### src/rtl/mem_port_arbiter_pkg.sv
// ============================================================================
//  Module   : mem_port_arbiter_pkg
//  Brief    : Shared types and constants for the data-memory port arbiter.
//  Revision : 1.0 - initial release
// ============================================================================
`default_nettype none

package mem_port_arbiter_pkg;

  typedef enum logic {
    OWN_P = 1'b0,
    OWN_D = 1'b1
  } mem_owner_t;

  typedef struct packed {
    logic       vld;
    mem_owner_t own;
  } rd_tag_t;

  localparam int STARVE_MAX_DEF = 4;
  // Wide enough for the largest legal STARVE_MAX (15).
  localparam int CNT_W = 4;

  function automatic logic [CNT_W-1:0] sat_inc(input logic [CNT_W-1:0] v,
                                               input logic [CNT_W-1:0] lim);
    return (v >= lim) ? lim : v + 1'b1;
  endfunction

endpackage

`default_nettype wire

### src/rtl/mem_port_arbiter_rd_tag_pipe.sv
// ============================================================================
//  Module   : mem_port_arbiter_rd_tag_pipe
//  Brief    : DEPTH-stage shift register of read tags, sync active-low clear.
//  Revision : 1.0 - initial release
// ============================================================================
`default_nettype none

module mem_port_arbiter_rd_tag_pipe
  import mem_port_arbiter_pkg::*;
#(
  parameter int DEPTH = 1
) (
  input  logic    clk,
  input  logic    rst,
  input  rd_tag_t tag_i,
  output rd_tag_t tag_o
);

  rd_tag_t stage_q [DEPTH];

  always_ff @(posedge clk) begin
    if (!rst) begin
      for (int i = 0; i < DEPTH; i++) begin
        stage_q[i] <= '0;
      end
    end else begin
      stage_q[0] <= tag_i;
      for (int i = 1; i < DEPTH; i++) begin
        stage_q[i] <= stage_q[i-1];
      end
    end
  end

  assign tag_o = stage_q[DEPTH-1];

endmodule

`default_nettype wire

### src/rtl/mem_port_arbiter.sv
// ============================================================================
//  Module   : mem_port_arbiter
//  Brief    : Fixed-priority (P) data-memory arbiter with D starvation guard
//             and tagged read return.
//  Revision : 1.0 - initial release
// ============================================================================
`default_nettype none

module mem_port_arbiter
  import mem_port_arbiter_pkg::*;
#(
  parameter int DATA_W     = 32,
  parameter int ADDR_W     = 8,
  parameter int STARVE_MAX = STARVE_MAX_DEF,
  parameter int RD_LAT     = 1
) (
  input  logic              clk,
  input  logic              rst,

  input  logic              p_req,
  input  logic              p_we,
  input  logic [ADDR_W-1:0] p_addr,
  input  logic [DATA_W-1:0] p_wdata,
  output logic              p_gnt,
  output logic              p_rvalid,
  output logic [DATA_W-1:0] p_rdata,
  output logic              p_stall,

  input  logic              d_req,
  input  logic              d_we,
  input  logic [ADDR_W-1:0] d_addr,
  input  logic [DATA_W-1:0] d_wdata,
  output logic              d_gnt,
  output logic              d_rvalid,
  output logic [DATA_W-1:0] d_rdata,

  output logic [ADDR_W-1:0] mem_addr,
  output logic [DATA_W-1:0] mem_wdata,
  output logic              mem_read,
  output logic              mem_write,
  input  logic [DATA_W-1:0] mem_rdata
);

  localparam logic [CNT_W-1:0] c_starve_lim = CNT_W'(STARVE_MAX);

  logic [CNT_W-1:0]  starve_cnt_q;
  logic [CNT_W-1:0]  starve_cnt_d;
  logic [DATA_W-1:0] p_rdata_q;
  logic [DATA_W-1:0] d_rdata_q;

  logic    d_win;
  logic    win_we;
  logic    any_gnt;
  rd_tag_t tag_in;
  rd_tag_t tag_out;

  // D takes the port when alone, or when it has lost STARVE_MAX times in a row.
  always_comb begin
    d_win = 1'b0;
    if (d_req && (!p_req || (starve_cnt_q == c_starve_lim))) begin
      d_win = 1'b1;
    end
  end

  assign p_gnt   = rst & p_req & ~d_win;
  assign d_gnt   = rst & d_req &  d_win;
  assign p_stall = p_req & ~p_gnt;
  assign any_gnt = p_gnt | d_gnt;

  assign mem_addr  = d_win ? d_addr  : p_addr;
  assign mem_wdata = d_win ? d_wdata : p_wdata;
  assign win_we    = d_win ? d_we    : p_we;
  assign mem_write = any_gnt &  win_we;
  assign mem_read  = any_gnt & ~win_we;

  always_comb begin
    starve_cnt_d = '0;
    if (d_req && !d_gnt) begin
      starve_cnt_d = sat_inc(starve_cnt_q, c_starve_lim);
    end
  end

  always_ff @(posedge clk) begin
    if (!rst) begin
      starve_cnt_q <= '0;
    end else begin
      starve_cnt_q <= starve_cnt_d;
    end
  end

  always_comb begin
    tag_in     = '0;
    tag_in.vld = mem_read;
    tag_in.own = d_win ? OWN_D : OWN_P;
  end

  mem_port_arbiter_rd_tag_pipe #(
    .DEPTH (RD_LAT)
  ) u_rd_tag_pipe (
    .clk   (clk),
    .rst   (rst),
    .tag_i (tag_in),
    .tag_o (tag_out)
  );

  // Gating with rst drops a return that would land during the reset cycle.
  assign p_rvalid = rst & tag_out.vld & (tag_out.own == OWN_P);
  assign d_rvalid = rst & tag_out.vld & (tag_out.own == OWN_D);

  // d_mem presents data in the return cycle: forward it, then hold it.
  assign p_rdata = p_rvalid ? mem_rdata : p_rdata_q;
  assign d_rdata = d_rvalid ? mem_rdata : d_rdata_q;

  always_ff @(posedge clk) begin
    if (!rst) begin
      p_rdata_q <= '0;
      d_rdata_q <= '0;
    end else begin
      if (p_rvalid) begin
        p_rdata_q <= mem_rdata;
      end
      if (d_rvalid) begin
        d_rdata_q <= mem_rdata;
      end
    end
  end

endmodule

`default_nettype wire

### config.mk
export PLATFORM = ihp-sg13g2
export DESIGN_NAME = mem_port_arbiter
export DESIGN_NICKNAME = d
export VERILOG_FILES = /design/src/rtl/mem_port_arbiter_pkg.sv /design/src/rtl/mem_port_arbiter_rd_tag_pipe.sv /design/src/rtl/mem_port_arbiter.sv
export SDC_FILE = /design/constraint.sdc
export NUM_CORES = 1
export LEC_CHECK = 0
export BUFFER_PORTS_ARGS = -buffer_cell sg13g2_buf_4
export CAP_MARGIN = 10
export CORE_ASPECT_RATIO = 0.6
export CORE_MARGIN = 18
export CORE_UTILIZATION = 30
export CTS_CLUSTER_DIAMETER = 120
export CTS_CLUSTER_SIZE = 8
export DETAILED_ROUTE_END_ITERATION = 16
export GPL_TIMING_DRIVEN = 0
export SYNTH_ARGS = -nofsm -noshare
export SYNTH_HDL_FRONTEND = slang
export SYNTH_HIERARCHICAL = 1
export SYNTH_SLANG_ARGS = --single-unit
### constraint.sdc
create_clock -name clk -period 1.8 [get_ports clk]
set_input_delay 0.27 -clock clk [delete_from_list [all_inputs] [get_ports clk]]
set_output_delay 0.27 -clock clk [all_outputs]
set_load 0.01 [all_outputs]
==> results by stage, run 1 <==
Outcome:
- The run finished, with violations left.
- The final reports fail on fanout limit.

STA:
- The clock period minus worst slack is 1.66 ns.
- Across the routed clock network, the largest skew measured is 0.00545 ns.
- On the final layout, the worst hold slack is 0.142 ns.
- Setup repair after global routing left no endpoint under its margin.
- At the pin with the least slew margin, the transition time is 0.277 ns.
- The max-slew headroom at the worst pin is 89.0%.
- The final count of negative-setup-slack endpoints is 0.
- Adding up every negative setup slack in the final design gives 0 ns.
- The count of final max-slew check failures is 0.
- The final clock period utilization by the worst path is 92.3%.
- The count of final hold-check violations is 0.
- Timing would allow up to 602 MHz.
- The number of max-fanout violations in the final report came to 1.

Finish:
- The area of all sequential standard cells is 0.00343 mm².
- The post-route netlist has 47.0% of its cells at a drive strength greater than 1.
- The synthesis-to-layout area growth is 74.2%.
- The library cell used most frequently in the layout, excluding fill and tap cells, is buf_4.
- The multi-input gate area in the final layout is 0.00278 mm².
- The final layout net count is 751.
- The post-layout instance area is 0.0114 mm².
- The number of non-filler instances in the completed layout is 641.
- The fill cell total of the finished layout is 1,195.
- The final antenna diode count is 0.
- Leaving out fill and tap cells, the most frequent cells in the layout are buf_4, mux2_1, tiehi.

Clock tree:
- In this run the clock root is driven by a buf_8.
- Clock-pin slew was measured on the worst setup and hold paths at 0.03 ns.
- The H-tree level count is 4.
- TritonCTS created 17 clock buffers.
- The clock drives 70 sinks.
- At the later pin of the worst-skew pair, clock insertion delay measures 0.30 ns.
- Counting along the longest clock path gives a buffer depth of 2.
- The total of hold buffers inserted after clock tree synthesis is 0.
- TritonCTS built the clock tree.

Die:
- The tap cell count is 0.
- The die is 150 µm tall.
- Once the floorplan was initialized, standard cells occupied 30.4% of the core.
- The floorplan has 30 rows.
- The area of the placeable core is 0.0216 mm².
- 229 I/O pins were placed.
- The die is 227 µm wide.
- The overall die area is 0.0341 mm².

Setup path:
- The critical path required time is 1.53 ns.
- The setup path with the least slack is of type flip-flop to output pin.
- In this run the worst path has a maximum fanout of 8.
- The worst setup path is captured at an output pin.
- The worst setup path is launched from a flip-flop.
- At the worst endpoint, the arrival time is 1.39 ns.

Logic synthesis:
- For this run, the register share of the synthesized area comes to 52.4%.
- The biggest area contributor in the post-synthesis netlist is dfrbpq_1.
- The number of different library cells used by synthesis comes to 26.
- By area the synthesized netlist is led by dfrbpq_1, mux2_1, and2_1, mux2_2, buf_8.
- The number of synthesis warnings is 4.
- The most common flop cell mapped by yosys is dfrbpq_1.
- Each instance of the synthesized netlist takes up on average 22.4 µm².
- The instance count of the mapped netlist is 293.
- In this run the cell area of the synthesized design comes to 0.00655 mm².
- Synthesis inferred 70 register bits.
- The share of synthesized area in the top cell type comes to 52.4%.

Drt:
- The first detailed-routing pass took 4 iterations.
- After detailed routing, the number of vias per cell comes to 4.77.
- After the first detailed-routing iteration, the DRC count stood at 119.
- The via count is 3,056.
- In the routed design, unresolved DRC markers number 0.
- Dividing the detail-routed wire length by the instance count gives 31.5 µm.
- The residual antenna-violating net count after detailed routing is 0.
- The total wire length is 20.2 mm.

Placement:
- Detailed placement finished with a half-perimeter wire length of 17.5 mm.
- The routability-driven placement congestion ratio is 0.534.
- The placed cell area is 0.0105 mm².
- The quantity of I/O buffers inserted on ports is 228.
- The cell count after placement is 606.

Global routing:
- For this run the aggregate overflow at the end of global routing stands at 0.
- The number of antenna violations at the first check in global routing is 0.
- Global routing used 8.05% of the available tracks across all layers.
- The number of global-route vias before repair is 3,485.
- Entering global routing, the biggest net connects 17 pins.
- The first global-routing pass estimated 29.1 mm of wire.

Power:
- The worst vdd rail ir drop is 5560 µV.
- For this design the ratio of total power to cell area is 396 mW/mm².
- The total power draw is 4520 µW.
- The static leakage is 0.747 µW.

Worst hold path:
- The type of the tightest min-delay check is input port to flip-flop.

Job:
- The max-capacitance violation count is 0.
worst max-delay path, stage by stage, from the launching register on:
cell	delay, ns
dfrbpq_1	0.20
nand2b_1	0.11
o21ai_1	0.14
nand2_2	0.11
inv_4	0.07
buf_8	0.09
buf_4	0.12
mux2_1	0.18
buf_4	0.09
final timing paths:
kind,start,to,slack [ns],cells after the start
worst max-delay path,starve_cnt_q[3],mem_addr[4],0.14,8
worst min-delay path,rst,u_rd_tag_pipe/stage_q[0][1],0.14,2
worst max register to register,u_rd_tag_pipe/stage_q[0][1],p_rdata_q[6],0.60,7
worst min register to register,starve_cnt_q[0],starve_cnt_q[0],0.29,1
cells in the mapped netlist (2+ instances only):
cell / n
dfrbpq_1: 70
buf_2: 3
mux2_1: 75
buf_8: 8
nand3_1: 4
tiehi: 2
mux2_2: 29
inv_1: 5
nor4_1: 2
o21ai_1: 2
buf_1: 8
a21oi_1: 3
and2_1: 66
nor2_1: 4
layer usage:
layer / vias to the layer above / global-route usage [%] / wire length, µm
Metal1: 1674 / - / -
Metal3: 15 / 13.0 / 8890
Metal5: - / 0 / 0
Metal2: 1367 / 20.0 / 11200
Metal4: 0 / 0 / 79
flip-flops by register name, indices dropped and copies added, names as in the netlist:
name,cells
p_rdata_q,32
u_rd_tag_pipe/stage_q,2
starve_cnt_q,4
d_rdata_q,32
repair_timing:
item / CTS / global route
gates resized for setup: 7 / 10
endpoints found under the hold margin: 0 / 0
pin swaps: 2 / 2
setup buffers: 4 / 4
setup endpoints to repair: 56 / 42
final cells by class:
class	instances	area share [%]
buffer	19	2.40
clock buffer	17	6.57
clock inverter	10	0.477
inverter	7	0.429
multi-input combinational	194	24.4
sequential	70	30.1
tie	71	4.52
timing repair buffer	253	31.1
cells by family (layout without fill, tap and decap cells):
kind of cell | after synthesis | in the layout | share of synthesized area, %
other | 3 | 71 | 0.332
multiplexers | 104 | 104 | 29.6
flip-flops | 70 | 70 | 52.4
buffers and inverters | 26 | 306 | 4.88
AO/OA/AOI/OAI | 7 | 7 | 1.05
AND/OR/NAND/NOR | 82 | 82 | 11.6
XOR/XNOR | 1 | 1 | 0.222
power breakdown:
part	total (µW)	switching [µW]	internal, µW
Sequential	2130	4.37	2130
Combinational	487	177	310
Clock	1900	557	1340
Total	4520	738	3780
through the flow:
| step | setup slack, ns | utilization, % |
|---|---|---|
| after CTS | 0.0106 | 52.6 |
| after global routing | 0.0111 | 52.9 |
| after floorplan | 0.571 | - |
| after detailed placement | -0.102 | 48.6 |
| final | 0.139 | 52.9 |
| after global placement | 0.195 | 48.0 |
(Power assumes the default switching activity.)
==> inputs of run 2 (changes only) <==
--- a/config.mk
+++ b/config.mk
@@ -6,14 +6,16 @@
 export NUM_CORES = 1
 export LEC_CHECK = 0
 export BUFFER_PORTS_ARGS = -buffer_cell sg13g2_buf_4
-export CAP_MARGIN = 10
+export CAP_MARGIN = 40
 export CORE_ASPECT_RATIO = 0.6
 export CORE_MARGIN = 18
 export CORE_UTILIZATION = 30
+export CTS_BUF_LIST = sg13g2_buf_4
 export CTS_CLUSTER_DIAMETER = 120
 export CTS_CLUSTER_SIZE = 8
 export DETAILED_ROUTE_END_ITERATION = 16
 export GPL_TIMING_DRIVEN = 0
+export SKIP_LAST_GASP = 1
 export SYNTH_ARGS = -nofsm -noshare
 export SYNTH_HDL_FRONTEND = slang
 export SYNTH_HIERARCHICAL = 1
==> run 2 against run 1 <==
The run still ends with fanout limit unresolved. Via count grew 0.52%. Utilization shrank 2.2 points. Largest power group unchanged. Worst setup slack lost 0.023 ns. Maximum frequency shrank 1.4%. Critical endpoint is now mem_wdata[18]. Highest routed layer unchanged. Clock-buffer cell count is the same. Routed wire length shrank 0.45%. Non-clock buffer count grew 3. Sequential share of layout area grew 1.3 points. Hold slack is essentially flat. First-iteration DRC count grew 5.9%.
==> results by stage, run 2 (synthesized netlist as in run 1, its figures left out) <==
STA:
- The final critical-path setup slack came to 0.116 ns (was 0.139 ns).
- The final clock period utilization by the worst path is 93.6% (was 92.3%).
- The upper clock frequency limit is 594 MHz (was 602 MHz).
- The final count of negative-setup-slack endpoints is 0 (unchanged).
- The maximum clock skew at final layout is 0.00499 ns (was 0.00545 ns).
- The count of final hold-check violations is 0 (unchanged).
- The max-slew headroom at the worst pin came to 89.5% (was 89.0%).
- The transition time of the tightest slew-check pin is 0.263 ns (was 0.277 ns).
- The number of max-fanout violations in the final report is 1 (unchanged).
- Unrepaired setup endpoints after global routing: yes (was no).
- The count of final max-slew check failures came to 0 (unchanged).
- The clock period minus worst slack is 1.68 ns (was 1.66 ns).

Die:
- The initial core utilization is 30.4% (unchanged).
- The horizontal extent of the die was 227 µm (unchanged).
- The tap cell count is 0 (unchanged).
- The number of primary I/O pins is 229 (unchanged).
- The die height is 150 µm (unchanged).
- The overall die area is 0.0341 mm² (unchanged).
- The area of the placeable core is 0.0216 mm² (unchanged).
- The number of placement rows came to 30 (unchanged).

Drt:
- The detailed-route DRC error count came to 0 (unchanged).
- The total wire length is 20.1 mm (was 20.2 mm).
- The number of DRC markers after the initial detailed-route iteration is 126 (was 119).
- The via count came to 3,072 (was 3,056).
- The via density per instance is 4.77 (about the same).
- The residual antenna-violating net count after detailed routing is 0 (unchanged).
- The detail-routed net length per standard cell was 31.2 µm (was 31.5 µm).
- The number of detailed-routing iterations run before antenna repair is 4 (unchanged).

Setup path:
- The type of the worst setup path is flip-flop to output pin (unchanged).
- The worst reg-to-reg setup slack is 0.61 ns (was 0.60 ns).
- The startpoint type of the worst setup path is a flip-flop (unchanged).
- The critical path required time was 1.53 ns (about the same).
- The maximum fanout count along the critical path is 8 (unchanged).
- Cell Chain, Critical Path: or2_1 > o21ai_1 > nand2_2 > inv_4 > buf_8 > buf_4 > mux2_2 > buf_4 (was nand2b_1 > o21ai_1 > nand2_2 > inv_4 > buf_8 > buf_4 > mux2_1 > buf_4).
- The cell type with the highest occurrence count on the critical path is buf_4 (unchanged).
- The reg-to-reg startpoint is u_rd_tag_pipe/stage_q[0][1] (unchanged).
- The cell at the slowest stage of the critical path is mux2_2 (was dfrbpq_1).
- The largest incremental delay on the critical path came to 0.21 ns (was 0.20 ns).
- The arrival time of data at the critical path endpoint was 1.41 ns (was 1.39 ns).
- The type of destination of the critical path is an output pin (unchanged).
- The launch point of the worst path is starve_cnt_q[1] (was starve_cnt_q[3]).

Clock tree:
- The deepest clock path buffer count came to 2 (unchanged).
- The source-to-sink clock delay at the later pin of the worst-skew pair is 0.28 ns (was 0.30 ns).
- The clock root buffer is buf_4 (was buf_8).
- The H-tree level count was 4 (unchanged).
- The TritonCTS clock tree is done (unchanged).
- The clock-pin slew on the worst setup and hold paths is 0.05 ns (was 0.03 ns).
- The clock net sink count is 70 (unchanged).
- The TritonCTS buffer count is 17 (unchanged).

Outcome:
- Status: finished, violations left (unchanged).
- Failing checks: fanout limit (unchanged).

Finish:
- The final antenna diode count is 0 (unchanged).
- The most common cell after layout, fill and taps aside is buf_4 (unchanged).
- The synthesis-to-layout area growth came to 66.9% (was 74.2%).
- Highest-count cells in the layout ignoring fill and taps: buf_4, mux2_1, tiehi (unchanged).
- Registers with the highest flip-flop counts: d_rdata_q: 32 flops, p_rdata_q: 32 flops, starve_cnt_q: 4 flops (unchanged).
- The number of non-filler instances in the completed layout is 644 (was 641).
- The final core utilization is 50.7% (was 52.9%).
- The fill cell total of the finished layout was 1,232 (was 1,195).
- The layout cell share with drive strength beyond 1 was 47.2% (was 47.0%).
- The final layout net count was 754 (was 751).

Global routing:
- The number of antenna violations at the first check in global routing is 0 (unchanged).
- The total routing usage reported by global routing is 7.95% (was 8.05%).
- The number of global-route vias before repair is 3,483 (was 3,485).
- The pin count of the biggest net entering global routing is 17 (unchanged).
- The final global-route overflow total came to 0 (unchanged).
- The wire length of the first global-routing pass is 28.9 mm (was 29.1 mm).

Power:
- The worst vdd rail ir drop is 3100 µV (was 5560 µV).
- The areal power density over the cells came to 307 mW/mm² (was 396 mW/mm²).
- The static leakage is 0.760 µW (was 0.747 µW).

Placement:
- The quantity of I/O buffers inserted on ports is 228 (unchanged).
- The routability-driven placement congestion ratio came to 0.534 (unchanged).
- The post-placement setup slack came to -0.102 ns (unchanged).
- The HPWL after detailed placement is 17.5 mm (unchanged).
- The cell count after placement is 606 (unchanged).

Worst hold path:
- The worst min-delay path startpoint was rst (unchanged).
- The type of the tightest min-delay check is input port to flip-flop (unchanged).

Job:
- The max-capacitance violation count is 0 (unchanged).
[run 2: cell count changes in the layout (fill, tap and decap cells not counted)]
cell      delta
buf_1        +1
buf_16      -16
buf_2        +2
buf_4       +17
buf_8        -1
dfrbpq_1     -1
dfrbpq_2     +1
[run 2: power breakdown]
| part | internal (µW) | switching (µW) |
|---|---|---|
| combinational | 311 | 178 |
| sequential | 2120 | 4.18 |
| clock | 360 | 378 |
[run 2: area by class of cell]
class	instances	area (µm²)	area share (%)
timing repair buffer	256	3580	32.7
sequential	70	3440	31.4
multi-input combinational	194	2780	25.4
tie	71	515	4.71
buffer	19	274	2.51
clock buffer	17	247	2.26
clock inverter	10	54.4	0.498
inverter	7	49.0	0.448
[run 2: path summary, 6_finish.rpt]
kind                                                     to  depth (start not counted)
worst max-delay path                          mem_wdata[18]                          8
worst min-delay path            u_rd_tag_pipe/stage_q[0][1]                          2
worst max register to register                p_rdata_q[21]                          7
worst min register to register              starve_cnt_q[0]                          1
[run 2: stage by stage]
step | total power (µW) | setup TNS, ns | cell area [µm²] | hold slack, ns
after floorplan | 2320 | 0 | 7040 | 0.261
after global placement | 2610 | 0 | 10400 | 0.280
after detailed placement | 2630 | -1.53 | 10500 | 0.284
after CTS | 3370 | -0.0278 | 10800 | 0.124
after global routing | 3480 | -0.129 | 10900 | 0.105
final | 3350 | 0 | 10900 | 0.142
[run 2: repair_timing]
action / CTS / global route
pin swaps: 2 / 2
setup buffers: 4 / 7
gates resized for setup: 5 / 15
hold buffers: 0 / 0
setup endpoints to repair: 56 / 60
[run 2: routing by layer]
layer	share of wire [%]	routed length [µm]	global-route usage [%]
Metal4	0.60	120	0
Metal3	44	8900	13.1
Metal5	0	0	0
Metal2	55	11100	19.5
[run 2: critical path: cells and delay by family (launching register included)]
kind / cells / cell delay [ns]
AOI/OAI and AO/OA: 1 / 0.13
buffers and inverters: 4 / 0.36
DFF: 1 / 0.20
muxes: 1 / 0.21
and+or+nand+nor: 2 / 0.22
==> inputs of run 3 (changes only) <==
--- a/config.mk
+++ b/config.mk
@@ -7,6 +7,8 @@
 export LEC_CHECK = 0
 export BUFFER_PORTS_ARGS = -buffer_cell sg13g2_buf_4
 export CAP_MARGIN = 40
+export CELL_PAD_IN_SITES_DETAIL_PLACEMENT = 0
+export CELL_PAD_IN_SITES_GLOBAL_PLACEMENT = 2
 export CORE_ASPECT_RATIO = 0.6
 export CORE_MARGIN = 18
 export CORE_UTILIZATION = 30
@@ -15,6 +17,7 @@
 export CTS_CLUSTER_SIZE = 8
 export DETAILED_ROUTE_END_ITERATION = 16
 export GPL_TIMING_DRIVEN = 0
+export PLACE_DENSITY_LB_ADDON = 0.1
 export SKIP_LAST_GASP = 1
 export SYNTH_ARGS = -nofsm -noshare
 export SYNTH_HDL_FRONTEND = slang
==> run 3 against run 2 <==
The run still ends with fanout limit unresolved. Utilization is 0.13 points lower. Power down 0.27%. Sequential cell count stayed put. Largest cell class unchanged. Highest routed layer unchanged.
==> results by stage, run 3 (synthesized netlist as in run 1, its figures left out) <==
Placement:
- The quantity of I/O buffers inserted on ports is 228 (unchanged).
- The routability-driven placement congestion ratio is 0.541 (was 0.534).
- The cell count after placement came to 606 (unchanged).
- The HPWL after detailed placement is 16.9 mm (was 17.5 mm).

Power:
- The proportion of power drawn by combinational gates is 14.4% (was 14.6%).
- The sequential cell fraction of total power is 63.5% (was 63.4%).
- The internal power consumption is 2790 µW (about the same).
- The fraction of power spent switching nets came to 16.6% (was 16.7%).
- The switching power summed over all nets came to 555 µW (was 561 µW).
- The static leakage is 0.759 µW (was 0.760 µW).
- The fraction of power consumed by the clock network came to 22.1% (was 22.0%).
- The worst vdd rail ir drop is 5260 µV (was 3100 µV).
- The areal power density over the cells is 307 mW/mm² (about the same).

Die:
- The overall die area is 0.0341 mm² (unchanged).
- The initial core utilization came to 30.4% (unchanged).
- The die height is 150 µm (unchanged).
- The horizontal extent of the die was 227 µm (unchanged).
- The area of the placeable core came to 0.0216 mm² (unchanged).
- The number of placement rows is 30 (unchanged).
- The number of primary I/O pins is 229 (unchanged).
- The tap cell count is 0 (unchanged).

Setup path:
- The arrival time of data at the critical path endpoint came to 1.41 ns (about the same).
- The cell at the slowest stage of the critical path is dfrbpq_1 (was mux2_2).
- The maximum fanout count along the critical path is 8 (unchanged).
- The startpoint type of the worst setup path is a flip-flop (unchanged).
- Cell Chain, Critical Path: or2_1 > o21ai_1 > nand2_2 > inv_4 > buf_8 > buf_4 > mux2_1 > buf_4 (was or2_1 > o21ai_1 > nand2_2 > inv_4 > buf_8 > buf_4 > mux2_2 > buf_4).
- The launch point of the worst path is starve_cnt_q[0] (was starve_cnt_q[1]).
- The cell type group with the largest total delay on the critical path is buffers and inverters (unchanged).
- The number of buffers and inverters on the critical path is 4 (unchanged).
- The type of destination of the critical path was an output pin (unchanged).
- The largest incremental delay on the critical path came to 0.21 ns (about the same).
- The cell type with the highest occurrence count on the critical path is buf_4 (unchanged).
- The critical path required time is 1.53 ns (about the same).
- The type of the worst setup path was flip-flop to output pin (unchanged).
- The reg-to-reg startpoint is u_rd_tag_pipe/stage_q[0][1] (unchanged).

Clock tree:
- The clock net sink count is 70 (unchanged).
- The TritonCTS buffer count was 17 (unchanged).
- The source-to-sink clock delay at the later pin of the worst-skew pair came to 0.29 ns (was 0.28 ns).
- The TritonCTS clock tree is done (unchanged).
- The total of hold buffers inserted after clock tree synthesis came to 0 (unchanged).
- The H-tree level count was 4 (unchanged).
- The clock root buffer was buf_4 (unchanged).
- The clock-pin slew on the worst setup and hold paths is 0.04 ns (was 0.05 ns).
- The deepest clock path buffer count is 2 (unchanged).

Drt:
- The total wire length is 19.5 mm (was 20.1 mm).
- The detail-routed net length per standard cell came to 30.4 µm (was 31.2 µm).
- The number of DRC markers after the initial detailed-route iteration is 96 (was 126).
- The residual antenna-violating net count after detailed routing came to 0 (unchanged).
- The via count is 3,107 (was 3,072).
- The via density per instance is 4.85 (was 4.77).
- The number of detailed-routing iterations run before antenna repair is 4 (unchanged).
- The detailed-route DRC error count is 0 (unchanged).

STA:
- The max-slew headroom at the worst pin is 90.7% (was 89.5%).
- The transition time of the tightest slew-check pin is 0.234 ns (was 0.263 ns).
- The worst-case hold slack is 0.145 ns (was 0.142 ns).
- The upper clock frequency limit is 594 MHz (about the same).
- The clock period minus worst slack was 1.68 ns (about the same).
- The count of final hold-check violations came to 0 (unchanged).
- Unrepaired setup endpoints after global routing: yes (unchanged).
- The number of max-fanout violations in the final report is 1 (unchanged).
- The maximum clock skew at final layout was 0.00359 ns (was 0.00499 ns).
- The count of final max-slew check failures is 0 (unchanged).
- The final clock period utilization by the worst path is 93.5% (was 93.6%).
- The final count of negative-setup-slack endpoints is 0 (unchanged).

Finish:
- Highest-count cells in the layout ignoring fill and taps: buf_4, mux2_1, tiehi (unchanged).
- The synthesis-to-layout area growth is 66.5% (was 66.9%).
- The final core utilization is 50.6% (was 50.7%).
- The final layout net count is 751 (was 754).
- The layout cell share with drive strength beyond 1 came to 47.1% (was 47.2%).
- Registers with the highest flip-flop counts: d_rdata_q: 32 flops, p_rdata_q: 32 flops, starve_cnt_q: 4 flops (unchanged).
- The final antenna diode count is 0 (unchanged).
- The most common cell after layout, fill and taps aside was buf_4 (unchanged).
- The fill cell total of the finished layout came to 1,248 (was 1,232).
- The number of non-filler instances in the completed layout is 641 (was 644).

Global routing:
- The final global-route overflow total came to 0 (unchanged).
- The pin count of the biggest net entering global routing is 17 (unchanged).
- The number of global-route vias before repair is 3,531 (was 3,483).
- The total routing usage reported by global routing is 7.69% (was 7.95%).
- The number of antenna violations at the first check in global routing was 0 (unchanged).
- The wire length of the first global-routing pass is 28.1 mm (was 28.9 mm).

Worst hold path:
- The worst min-delay path startpoint is rst (unchanged).
- The type of the tightest min-delay check is input port to flip-flop (unchanged).

Outcome:
- Failing checks: fanout limit (unchanged).
- Status: finished, violations left (unchanged).

Job:
- The max-capacitance violation count came to 0 (unchanged).
==> run 3: power by group through the flow <==
stage	Combinational [µW]	Sequential (µW)	Clock [µW]
after floorplan	170	2150	0
after global placement	466	2150	0
after detailed placement	476	2150	0
after CTS	481	2120	774
after global routing	516	2120	844
final	481	2130	738
==> run 3: routing by layer <==
| layer | wire, µm | vias to the layer above | GRT usage [%] |
|---|---|---|---|
| Metal1 | - | 1667 | - |
| Metal2 | 10800 | 1421 | 19.2 |
| Metal3 | 8520 | 19 | 12.4 |
| Metal4 | 181 | 0 | 0 |
| Metal5 | 0 | - | 0 |
==> run 3: layout make-up <==
class / count / area, µm² / area share (%)
Inverter: 7 / 49.0 / 0.449
Clock inverter: 10 / 54.4 / 0.499
Clock buffer: 17 / 247 / 2.26
Sequential cell: 70 / 3430 / 31.5
Buffer: 18 / 267 / 2.45
Multi-Input combinational cell: 194 / 2780 / 25.5
Tie cell: 71 / 515 / 4.73
Timing Repair Buffer: 254 / 3560 / 32.6
==> run 3: per-stage QoR <==
stage          area (µm²)  worst slack (ns)  total power (µW)  setup TNS (ns)
2_1_floorplan        7040             0.571              2320               0
3_3_place_gp        10400             0.215              2620               0
3_5_place_dp        10500           -0.0508              2630          -0.668
4_1_cts             10800           0.00550              3380               0
5_1_grt             10900          -0.00416              3480        -0.00921
6_report            10900             0.117              3340               0
==> run 3: final timing paths <==
path                            depth (start not counted)                     endpoint  slack, ns
worst min-delay path                                    2  u_rd_tag_pipe/stage_q[0][1]       0.15
worst min register to register                          1              starve_cnt_q[0]       0.29
worst max register to register                          7                 p_rdata_q[0]       0.61
worst max-delay path                                    8                mem_wdata[11]       0.12
==> run 3: repair_timing <==
action,CTS,global route
setup endpoints to repair,56,56
cloned,0,0
pin swaps,2,3
setup buffers,3,6
hold endpoints to repair,0,0
gates resized for setup,6,10
